File: src/rtl/ifu_pc_gen.sv
// Instruction-fetch PC generator: holds the architectural PC and advances it
// every clock, either sequentially by PC_STEP or PC-relative by imm_i when a
// jump or taken branch is signalled.
module ifu_pc_gen #(
    parameter int                XLEN     = 32,
    parameter logic [XLEN-1:0]   RESET_PC = '0,
    parameter int                PC_STEP  = 4
) (
    input  logic            clk_i,
    input  logic            rst_i,
    input  logic [XLEN-1:0] imm_i,
    input  logic            jump_i,
    input  logic            branch_i,
    input  logic            zero_i,
    output logic [XLEN-1:0] pc_o
);

    localparam logic [XLEN-1:0] STEP = XLEN'(PC_STEP);

    logic            w_taken;
    logic [XLEN-1:0] w_offset;
    logic [XLEN-1:0] w_pc_next;
    logic [XLEN-1:0] r_pc;

    // A single adder serves both paths. The offset is muxed ahead of it, so
    // an unknown imm_i cannot reach the sequential path.
    assign w_taken   = jump_i | (branch_i & zero_i);
    assign w_offset  = w_taken ? imm_i : STEP;
    assign w_pc_next = r_pc + w_offset;

    // PC register: async reset to RESET_PC, otherwise load the next PC every edge
    always_ff @(posedge clk_i or posedge rst_i) begin
        if (rst_i) begin
            r_pc <= RESET_PC;
        end else begin
            r_pc <= w_pc_next;
        end
    end

    assign pc_o = r_pc;

endmodule

File: config.mk
export PLATFORM = asap7
export DESIGN_NAME = ifu_pc_gen
export DESIGN_NICKNAME = d
export VERILOG_FILES = /design/src/rtl/ifu_pc_gen.sv
export SDC_FILE = /design/constraint.sdc
export NUM_CORES = 1
export LEC_CHECK = 0
export BUFFER_PORTS_ARGS = -buffer_cell BUFx2_ASAP7_75t_R
export CAP_MARGIN = 10
export CORE_MARGIN = 1.2
export CORE_UTILIZATION = 57
export CORNER = BC
export CTS_BUF_LIST = BUFx4_ASAP7_75t_R
export DETAILED_ROUTE_END_ITERATION = 12
export PLACE_DENSITY_LB_ADDON = 0.2
export SLEW_MARGIN = 20
export SYNTH_ARGS = -nofsm -noshare
export SYNTH_HDL_FRONTEND = slang
export SYNTH_SLANG_ARGS = --single-unit
File: constraint.sdc
# times in ps, capacitances in fF
create_clock -name clk_i -period 1360 [get_ports clk_i]
set_clock_uncertainty 15 [all_clocks]
set_input_delay 272 -clock clk_i [delete_from_list [all_inputs] [get_ports clk_i]]
set_output_delay 272 -clock clk_i [all_outputs]
set_load 0.5 [all_outputs]
[Word level (Yosys, flattened, before mapping)]
Cells that the tools add are included.
Operators by class
  add/subtract/negate cells: 1
  $mul: 0
  div/mod/pow operators: 0
  order comparisons: 0
  equality and inequality tests: 0
  shift-type cells: 0
  mux-type cells: 1
  bitwise operators: 2
  reductions and logical operators: 0
Operator list (number)
  $add A32 B32 Y32: 1
  $mux W32: 1
  $and A1 B1 Y1: 1
  $or A1 B1 Y1: 1
Storage, ports and cells
  flip-flop bits (word level): 32
  bits in latches: 0
  bits in writable memories: 0
  bits in read-only memories: 0
  bits of input ports: 37
  output and inout port bits: 32
  logic and storage cells: 5
  memories kept: 0

[Logic depth before layout (Yosys ltp)]
Gate-level depths: netlist of run 1.
  word-level depth: 4
  depth in mapped cells: 16
  gate-level depth less buffers: 11

[Worst setup path after synthesis of run 1]
No wires, ideal clock.
  path kind: in2reg
  start point: in jump_i
  end point: reg r_pc[24], in the netlist pc_o[24]
  setup time: 15.4 ps
  data arrival time: 609.6 ps
  data required time: 1329.6 ps
  path slack: 720.0 ps
  stages on the path: 16
  path buffers: 5
  cells stage by stage: AO21x2 > BUFx6f > BUFx4f > BUFx3 > BUFx2 > BUFx2 > AND3x1 > FAx1 > OA21x2 > AOI221x1 > AO22x1 > OA21x2 > AOI221x1 > OA22x2 > OA21x2 > XNOR2x1
On the way
  longest elaborated chain between the ends: 3
RTL lines
  from (decl): line 12  | input logic jump_i,
  $or A1 B1 Y1: line 27  | assign w_taken = jump_i | (branch_i & zero_i);
  $mux W32: line 28  | assign w_offset = w_taken ? imm_i : STEP;
  $add A32 B32 Y32: line 29  | assign w_pc_next = r_pc + w_offset;
  named net w_pc_next[24]: line 22  | logic [XLEN-1:0] w_pc_next;
  to (signal assigned): line 36  | r_pc <= w_pc_next;
  to (decl): line 23  | logic [XLEN-1:0] r_pc;
The timed path passes the listed nets, and every way through them passes these cells.

[Worst setup path after layout of run 1]
Ends and elaborated chain as after synthesis.

==> metrics.md, run 1 <==
| Metric | Value |
|---|---|
| DP Wirelength | `1.03 mm` |
| Cts bufs inserted | `5` |
| Top_reg_cell synth | `DFFASRHQNx1` |
| CP Data Arrival Time | `591 ps` |
| Vias per std cell | `7.38` |
| Share of layout cells above drive strength 1 | `53.4%` |
| Reg2reg end | `pc_o[24]$_DFF_PP0_` |
| CP Class | `in2reg` |
| Min-Delay Path Depth | `2` |
| CTS H-Tree Depth | `2` |
| CP bufs+invs | `1` |
| RSZ-0062 raised after global routing | `no` |
| Final Cycle Share | `42.4%` |
| Asr flop ratio synth | `100%` |
| Die Ht | `13.0 µm` |
| Most frequent cells in the layout | `80 x AND2x2, 68 x BUFx2, 54 x XNOR2x2` |
| Max Slew Vio Count | `0` |
| Remaining routing DRC violations | `0` |
| Crit Path Max Fanout | `54` |
| Pwr Density | `6260 nW/µm²` |
| Maximum vdd drop | `2.43 mV` |
| Worst r2r src | `pc_o[0]$_DFF_PP0_` |
| Synth area leaders | `DFFASRHQNx1 19%, XNOR2x2 14%, AND2x2 11%` |
| Worst-skew pair later-pin latency | `42 ps` |
| Port Buffers | `68` |
| Largest area contributor in the netlist | `DFFASRHQNx1` |
| Post-layout min period | `577 ps` |
| Slew HR | `33.0%` |
| Via Count | `4964` |
| Synth top area share | `19.0%` |
| Routed wire length per instance | `1.95 µm` |
| GRT Overall Usage | `9.39%` |
| Status | `completed` |
| Pleak | `0.0449 µW` |
| Max stage delay cell, worst path | `AO21x2` |
| GRT overflow | `0` |
| Commonest non-fill, non-tap cell in the layout | `AND2x2` |
| Final WL | `1.31 mm` |
| Hold EP | `pc_o[0]$_DFF_PP0_` |
| CTS Buffer Depth | `2` |
| Crit path capture type | `flop` |
| Antenna Nets Post-Route | `0` |
| Largest delay share family, worst path | `compound AO/OA/AOI/OAI gates` |
| Crit start category | `primary input` |
| CTS tree | `done` |
| Cell mode on critical path | `OA21x2` |
| First-pass DRT Iterations | `4` |
| R2R depth | `11` |
| Final #Nets | `634` |
| Pwr Total | `441 µW` |
| Final GP Congestion | `0.592` |
| Register area share after synthesis | `19.0%` |
| Area Growth Syn to Fin | `10.2%` |
| Crit-path max cell delay | `60 ps` |
| Levels on crit path | `12` |
| Final setup violation count | `0` |
| Syn avg cell area | `0.123 µm²` |
| Required time worst endpoint | `1374 ps` |
| # IOs | `69` |
| Mapped Cells | `520` |
| Root Driver | `BUFx4` |
| Core ar. | `108 µm²` |
| Max Cap Viol | `0` |
| Worst reg-to-reg setup slack | `1043 ps` |
| Post-DP Area | `69.7 µm²` |
| Post-route cell area | `70.4 µm²` |
| YS warnings | `1` |
| Largest register FFs | `32` |
| Worst Tran Pin Value | `214 ps` |
| Hold_buf cts | `0` |
| Mapped Area | `63.9 µm²` |
| Hold WC Path Type | `reg2reg` |
| Source of the worst hold timing path | `pc_o[0]$_DFF_PP0_` |
| Largest net degree at the start of global routing | `55` |
| Vias in the first global route | `4611` |
| Clock tree sinks | `32` |
| Initial Util | `59.1%` |
| CTS clk-pin slew, worst paths | `18 ps` |
| Final hold vios | `0` |
| Rows | `38` |
| First-pass GRT wire length | `2.09 mm` |
| Post-synth cell types | `42` |
| Setup TNS | `0 ps` |
| Worst path cell trace | `BUFx2 > AO21x2 > AND3x1 > FAx1 > OA21x2 > AOI221x1 > AO22x1 > OA21x2 > AOI221x1 > OA22x2 > OA21x2 > XNOR2x1` |
| DR iter-0 viols | `112` |
| Antenna cells | `0` |
| Peak Freq | `1730 MHz` |
| Yosys reg bits | `32` |
| Die X | `13.0 µm` |
| Resize count post-CTS | `0` |
| Die footprint | `169 µm²` |
| Util after Layout | `65.2%` |
| Post-CTS Setup Bufs | `0` |
per-layer routing:
metal  GRT usage [%]  routed length, µm  part of all wire (%)
M7                 0                  0                     0
M6                 0                  0                     0
M5              1.99                 41                   3.1
M4              2.86                124                   9.5
M3              19.7                656                    50
M2              21.0                488                    37
cells in the mapped netlist (2+ instances only):
cell,number
AO21x1,29
XOR2x2,7
AOI22x1,2
INVx1,34
XNOR2x2,54
BUFx2,17
XOR2x1,2
OA21x2,25
OR4x1,2
AO22x2,2
INVx2,11
AOI221x1,3
AND4x1,7
AND5x1,3
NAND2x1,10
BUFx3,7
OAI21x1,14
AO22x1,17
MAJx2,22
AO32x1,15
XNOR2x1,6
OR3x1,10
NOR2x1,20
AOI21x1,6
BUFx6f,5
DFFASRHQNx1,32
AND2x2,80
BUFx4f,2
OR2x2,10
AO21x2,3
AO221x1,8
OA211x2,20
OA22x2,3
AND3x1,24
through the flow:
step / cells / setup slack [ps] / hold slack (ps)
final: 673 / 783 / 37.8
after global routing: 673 / 773 / 39.8
after CTS: 673 / 781 / 38.0
after detailed placement: 665 / 738 / 37.9
after global placement: 665 / 742 / 36.9
after floorplan: 551 / 720 / 34.9
area by class of cell:
cell class	instances	area [µm²]
clock buffers	5	0.510
clock inverters	3	0.219
fillers	622	37.6
inverters	46	2.22
multi-input cells	410	46.7
flip-flops and latches	32	12.1
well taps	76	2.22
tie cells	32	1.40
repair buffers	69	5.04
worst min-delay path: cells and delay by family (launching register included):
family,cells,cell delay (ps)
simple gates,1,6
flops,1,45
compound gates,1,16
report_power, final:
group / internal [µW] / leakage (µW) / switching, µW
Sequential: 67.2 / 0.00382 / 26.1
Clock: 9.90 / 0.000527 / 14.5
Combinational: 189 / 0.0405 / 134
Total: 266 / 0.0449 / 175
cells by family (layout without fill, tap and decap cells):
family	Yosys count	count (layout)	share of synthesized area, %
adders and majority gates	23	23	4.84
and+or+nand+nor	169	169	23.7
DFF	32	32	19.0
other	1	32	0.0685
AOI/OAI and AO/OA	149	149	27.1
xor gates and xnor gates	69	69	17.5
buffers and inverters	77	123	7.87
worst max-delay path by stage:
stage	startpoint	to
finish	jump_i	pc_o[24]$_DFF_PP0_
global route	jump_i	pc_o[24]$_DFF_PP0_
CTS	jump_i	pc_o[24]$_DFF_PP0_
detailed placement	jump_i	pc_o[24]$_DFF_PP0_
global placement	jump_i	pc_o[24]$_DFF_PP0_
floorplan	jump_i	pc_o[24]$_DFF_PP0_
Power figures use the tool's default switching activity.
==> run 2: changes to the inputs <==
--- a/config.mk
+++ b/config.mk
@@ -8,7 +8,7 @@
 export BUFFER_PORTS_ARGS = -buffer_cell BUFx2_ASAP7_75t_R
 export CAP_MARGIN = 10
 export CORE_MARGIN = 1.2
-export CORE_UTILIZATION = 57
+export CORE_UTILIZATION = 54
 export CORNER = BC
 export CTS_BUF_LIST = BUFx4_ASAP7_75t_R
 export DETAILED_ROUTE_END_ITERATION = 12
==> constraint.sdc (replaced) <==
# times in ps, capacitances in fF
create_clock -name clk_i -period 530 [get_ports clk_i]
set_clock_uncertainty 15 [all_clocks]
set_input_delay 106 -clock clk_i [delete_from_list [all_inputs] [get_ports clk_i]]
set_output_delay 106 -clock clk_i [all_outputs]
set_load 0.5 [all_outputs]
==> metrics.md, run 2 (same netlist as run 1, synthesis figures left out) <==
| Metric | Value |
|---|---|
| Post-CTS Setup Bufs | `0 (unchanged)` |
| CP Data Arrival Time | `374 ps (-217 ps)` |
| DP Wirelength | `1.02 mm (-1.4%)` |
| Pleak | `0.0449 µW (+0.19%)` |
| Pwr Density | `16000 nW/µm² (+160%)` |
| Setup TNS | `0 ps (unchanged)` |
| Wl on M2 | `480 µm (-1.6%)` |
| Required time worst endpoint | `543 ps (-831 ps)` |
| Hold WC Path Type | `reg2reg` |
| CP Class | `in2reg` |
| GRT Overall Usage | `8.80% (-0.59 points)` |
| CTS Buffer Depth | `2 (unchanged)` |
| Crit path capture type | `flop` |
| Crit Path Max Fanout | `51 (-5.6%)` |
| Final Cycle Share | `68.1%` |
| Most frequent cells in the layout | `80 x AND2x2, 68 x BUFx2, 54 x XNOR2x2` |
| Antenna cells | `0 (unchanged)` |
| RSZ-0062 raised after global routing | `no` |
| Maximum vdd drop | `5.66 mV (+130%)` |
| CTS tree | `done` |
| First-pass DRT Iterations | `4 (unchanged)` |
| Worst r2r src | `pc_o[0]$_DFF_PP0_` |
| Hold_buf cts | `0 (unchanged)` |
| Die X | `13.3 µm (+2.2%)` |
| Largest net degree at the start of global routing | `52 (-5.5%)` |
| Max Slew Vio Count | `0 (unchanged)` |
| Detail Route M3 WL | `650 µm (-0.91%)` |
| Worst-skew pair later-pin latency | `42 ps (about the same)` |
| Post-layout min period | `361 ps` |
| CP startpoint | `zero_i` |
| Slew HR | `33.4% (+0.39 points)` |
| Clock tree sinks | `32 (unchanged)` |
| Cts bufs inserted | `5 (unchanged)` |
| Rows | `39 (+2.6%)` |
| Share of layout cells above drive strength 1 | `53.5% (+0.078 points)` |
| Max Cap Viol | `0 (unchanged)` |
| CTS clk-pin slew, worst paths | `17 ps (about the same)` |
| Resize count post-CTS | `0 (unchanged)` |
| # IOs | `69 (unchanged)` |
| Final GP Congestion | `0.583 (-1.6%)` |
| Worst Tran Pin Value | `213 ps (-1.24 ps)` |
| Commonest non-fill, non-tap cell in the layout | `AND2x2` |
| Die Ht | `13.3 µm (+2.2%)` |
| GRT overflow | `0 (unchanged)` |
| Die footprint | `176 µm² (+4.5%)` |
| Routed wire length per instance | `1.93 µm (-1.1%)` |
| Final setup violation count | `0 (unchanged)` |
| Area Growth Syn to Fin | `10.5%` |
| Pwr Total | `1130 µW (+160%)` |
| Port Buffers | `68 (unchanged)` |
| Vias per std cell | `7.47 (+1.2%)` |
| Final #Nets | `635 (+0.16%)` |
| Final WL | `1.30 mm (-0.61%)` |
| Crit start category | `primary input` |
| M4 wire len | `128 µm (+3.2%)` |
| Vias in the first global route | `4544 (-1.5%)` |
| Root Driver | `BUFx4` |
| Peak Freq | `2770 MHz` |
| CTS H-Tree Depth | `2 (unchanged)` |
| Antenna Nets Post-Route | `0 (unchanged)` |
| DR iter-0 viols | `132 (+18%)` |
| Initial Util | `56.2% (-3.0 points)` |
| First-pass GRT wire length | `2.11 mm (+0.81%)` |
| Largest register FFs | `32 (unchanged)` |
| Source of the worst hold timing path | `pc_o[0]$_DFF_PP0_` |
| Via Count | `5048 (+1.7%)` |
| Final hold vios | `0 (unchanged)` |
| Remaining routing DRC violations | `0 (unchanged)` |
| Status | `completed` |
| Core ar. | `114 µm² (+5.3%)` |
[run 2: changes by cell type in the layout (fill, tap and decap cells not counted), sizes merged]
cell,delta
BUF,+2
INV,-1
[run 2: power breakdown]
group / leakage [µW] / internal [µW] / switching, µW / total [µW]
clock: 0.000538 / 28.6 / 35.6 / 64.2
combinational: 0.0406 / 486 / 344 / 830
sequential: 0.00382 / 172 / 66.1 / 239
[run 2: layout make-up]
cell class | count | area (µm²)
clock buffers | 6 | 0.612
clock inverters | 2 | 0.131
fillers | 668 | 43.1
inverters | 46 | 2.22
multi-input cells | 410 | 46.7
flip-flops and latches | 32 | 12.1
well taps | 78 | 2.27
tie cells | 32 | 1.40
repair buffers | 70 | 5.13
[run 2: metal layers]
metal	global-route usage (%)	share of wire [%]	vias up
M1	-	-	1923
M2	20.0	37	2772
M3	18.0	50	305
M4	2.48	9.8	48
M5	2.26	3.3	0
M6	0	0	0
M7	0	0	-
[run 2: worst max-delay path, stage by stage]
cell     delay, ps
BUFx2           13
AO21x2          20
BUFx3           36
AND2x2          28
XNOR2x2         31
AO32x1          25
AO32x1          27
OR2x2           20
AO21x2          21
AO22x2          21
XOR2x1           8
[run 2: path summary, 6_finish.rpt]
path	depth (start not counted)	slack (ps)	to
min in group asynchronous	2	100	pc_o[0]$_DFF_PP0_
worst min register to register	2	39	pc_o[0]$_DFF_PP0_
worst min-delay path	2	39	pc_o[0]$_DFF_PP0_
worst max register to register	11	210	pc_o[24]$_DFF_PP0_
max in group asynchronous	2	365	pc_o[17]$_DFF_PP0_
worst max-delay path	11	169	pc_o[26]$_DFF_PP0_
[run 2: through the flow]
| step | setup slack, ps | area [µm²] | util (%) | hold slack [ps] | cells |
|---|---|---|---|---|---|
| after detailed placement | 131 | 69.8 | 61.4 | 37.5 | 668 |
| after CTS | 174 | 70.6 | 62.1 | 38.7 | 676 |
| final | 169 | 70.6 | 62.1 | 38.7 | 676 |
| after global placement | 135 | 69.8 | 61.4 | 37.3 | 668 |
| after global routing | 165 | 70.6 | 62.1 | 40.4 | 676 |
| after floorplan | 56.0 | 65.2 | - | 34.9 | 551 |
==> run 3: changes to the inputs <==
==> constraint.sdc (replaced) <==
# times in ps, capacitances in fF
create_clock -name clk_i -period 300 [get_ports clk_i]
set_clock_uncertainty 15 [all_clocks]
set_input_delay 60 -clock clk_i [delete_from_list [all_inputs] [get_ports clk_i]]
set_output_delay 60 -clock clk_i [all_outputs]
set_load 0.5 [all_outputs]
==> metrics.md, run 3 (same netlist as run 1, synthesis figures left out) <==
| Metric | Value |
|---|---|
| CTS clk-pin slew, worst paths | `19 ps (+2 ps)` |
| Maximum vdd drop | `11.9 mV (+110%)` |
| Die Ht | `13.3 µm (unchanged)` |
| Commonest non-fill, non-tap cell in the layout | `AND2x2` |
| Pwr Density | `28300 nW/µm² (+76%)` |
| Clock tree sinks | `32 (unchanged)` |
| Most frequent cells in the layout | `79 x AND2x2, 68 x BUFx2, 63 x BUFx3` |
| Status | `completed` |
| DR iter-0 viols | `100 (-24%)` |
| # IOs | `69 (unchanged)` |
| Initial Util | `56.2% (unchanged)` |
| Hold Slack | `25.8 ps (-12.9 ps)` |
| Crit start category | `flop` |
| Remaining routing DRC violations | `0 (unchanged)` |
| CTS H-Tree Depth | `2 (unchanged)` |
| GRT Overall Usage | `9.31% (+0.51 points)` |
| First-pass DRT Iterations | `4 (unchanged)` |
| Crit Path Max Fanout | `4 (-92%)` |
| Area Growth Syn to Fin | `19.4%` |
| Die footprint | `176 µm² (unchanged)` |
| Routed wire length per instance | `1.84 µm (-4.5%)` |
| Final GP Congestion | `0.584 (+0.14%)` |
| Rows | `39 (unchanged)` |
| Largest net degree at the start of global routing | `33 (-37%)` |
| Worst path cell trace | `INVx2 > AND3x2 > FAx1 > OA21x2 > AOI221x1 > AO22x2 > OA21x2 > AOI221x1 > OA22x2 > OA21x2 > XNOR2x1` |
| Cell mode on critical path | `OA21x2` |
| Pleak | `0.0498 µW (+11%)` |
| Root Driver | `BUFx4` |
| Final Cycle Share | `97.8%` |
| Hold WC Path Type | `in2async` |
| Final hold vios | `0 (unchanged)` |
| CP Class | `reg2reg` |
| Crit-path max cell delay | `50 ps (+15 ps)` |
| Crit path capture type | `flop` |
| Core ar. | `114 µm² (unchanged)` |
| CP bufs+invs | `1 (-1)` |
| Via Count | `5252 (+4.0%)` |
| Worst-skew pair later-pin latency | `43 ps (about the same)` |
| Vias in the first global route | `4834 (+6.4%)` |
| Non-Filler Instances | `739 (+9.3%)` |
| Vias per std cell | `7.11 (-4.8%)` |
| Slew HR | `75.3% (+42 points)` |
| Required time worst endpoint | `314 ps (-230 ps)` |
| Post-layout min period | `293 ps` |
| Max Cap Viol | `0 (unchanged)` |
| Die X | `13.3 µm (unchanged)` |
| Max stage delay cell, worst path | `DFFASRHQNx1` |
| Antenna cells | `0 (unchanged)` |
| First-pass GRT wire length | `2.23 mm (+5.7%)` |
| Final WL | `1.36 mm (+4.4%)` |
| Cells after DPL | `729 (+9.1%)` |
| Final #Nets | `698 (+9.9%)` |
| CTS Buffer Depth | `2 (unchanged)` |
| Max Slew Vio Count | `0 (unchanged)` |
| Share of layout cells above drive strength 1 | `58.4% (+4.9 points)` |
| Worst Tran Pin Value | `79.1 ps (-134 ps)` |
| RSZ-0062 raised after global routing | `no` |
| GRT overflow | `0 (unchanged)` |
| Final setup violation count | `0 (unchanged)` |
| Port Buffers | `68 (unchanged)` |
| CTS tree | `done` |
| DP Wirelength | `1.10 mm (+8.2%)` |
| Hold_buf cts | `0 (unchanged)` |
| Antenna Nets Post-Route | `0 (unchanged)` |
| Largest register FFs | `32 (unchanged)` |
| Largest delay share family, worst path | `compound AO/OA/AOI/OAI gates` |
| CP Data Arrival Time | `307 ps (-67 ps)` |
| Peak Freq | `3410 MHz` |
| Filler cells | `686 (+2.7%)` |
| Cts bufs inserted | `5 (unchanged)` |
-- run 3: path summary, 6_finish.rpt --
kind | start | endpoint | slack, ps | cells past startpoint
max | pc_o[0]$_DFF_PP0_ | pc_o[24]$_DFF_PP0_ | 7 | 11
min | rst_i | pc_o[0]$_DFF_PP0_ | 26 | 3
max reg2reg | pc_o[0]$_DFF_PP0_ | pc_o[24]$_DFF_PP0_ | 7 | 11
min reg2reg | pc_o[0]$_DFF_PP0_ | pc_o[0]$_DFF_PP0_ | 40 | 2
max in group asynchronous | rst_i | pc_o[13]$_DFF_PP0_ | 223 | 3
min in group clk_i | imm_i[1] | pc_o[1]$_DFF_PP0_ | 33 | 4
-- run 3: cell type report --
type                            instances  area [µm²]  share of cell area [%]
Multi-Input combinational cell        410        46.8                    61.3
Sequential cell                        32        12.1                    15.9
Timing Repair Buffer                  133        10.8                    14.1
Tap cell                               78        2.27                    2.98
Inverter                               46        2.23                    2.92
Tie cell                               32        1.40                    1.83
Clock buffer                            5       0.510                   0.669
Clock inverter                          3       0.219                   0.287
-- run 3: worst reg2reg max path, stage delays in order, from the launching register on --
cell	delay (ps)
DFFASRHQNx1	50
INVx2	10
AND3x2	17
FAx1	29
OA21x2	24
AOI221x1	16
AO22x2	27
OA21x2	20
AOI221x1	14
OA22x2	23
OA21x2	19
XNOR2x1	15
-- run 3: metrics by stage --
stage	instance area (µm²)	TNS, ps	utilization, %	worst slack (ps)	power (µW)
after floorplan	65.9	-855	-	-90.0	1690
after global placement	75.4	-353	66.3	-27.8	2030
after detailed placement	75.4	-403	66.3	-31.2	2040
after CTS	76.1	0	66.9	4.14	2160
after global routing	76.3	0	67.1	0.410	2240
final	76.3	0	67.1	6.55	2160
-- run 3: timing repair --
action	in CTS	in global routing
setup buffers	0	2
gates resized for setup	0	1
setup endpoints to repair	0	4
-- run 3: metal layers --
layer	global-route usage [%]	wire length [µm]	up-vias
M7	0	0	-
M6	0	0	0
M5	2.14	39	0
M4	2.24	130	42
M3	18.8	676	303
M2	22.0	513	2861
M1	-	-	2046
-- run 3: power breakdown --
group	total, µW	switching, µW	internal [µW]
Clock	112	67.2	44.9
Sequential	416	112	304
Combinational	1630	645	985
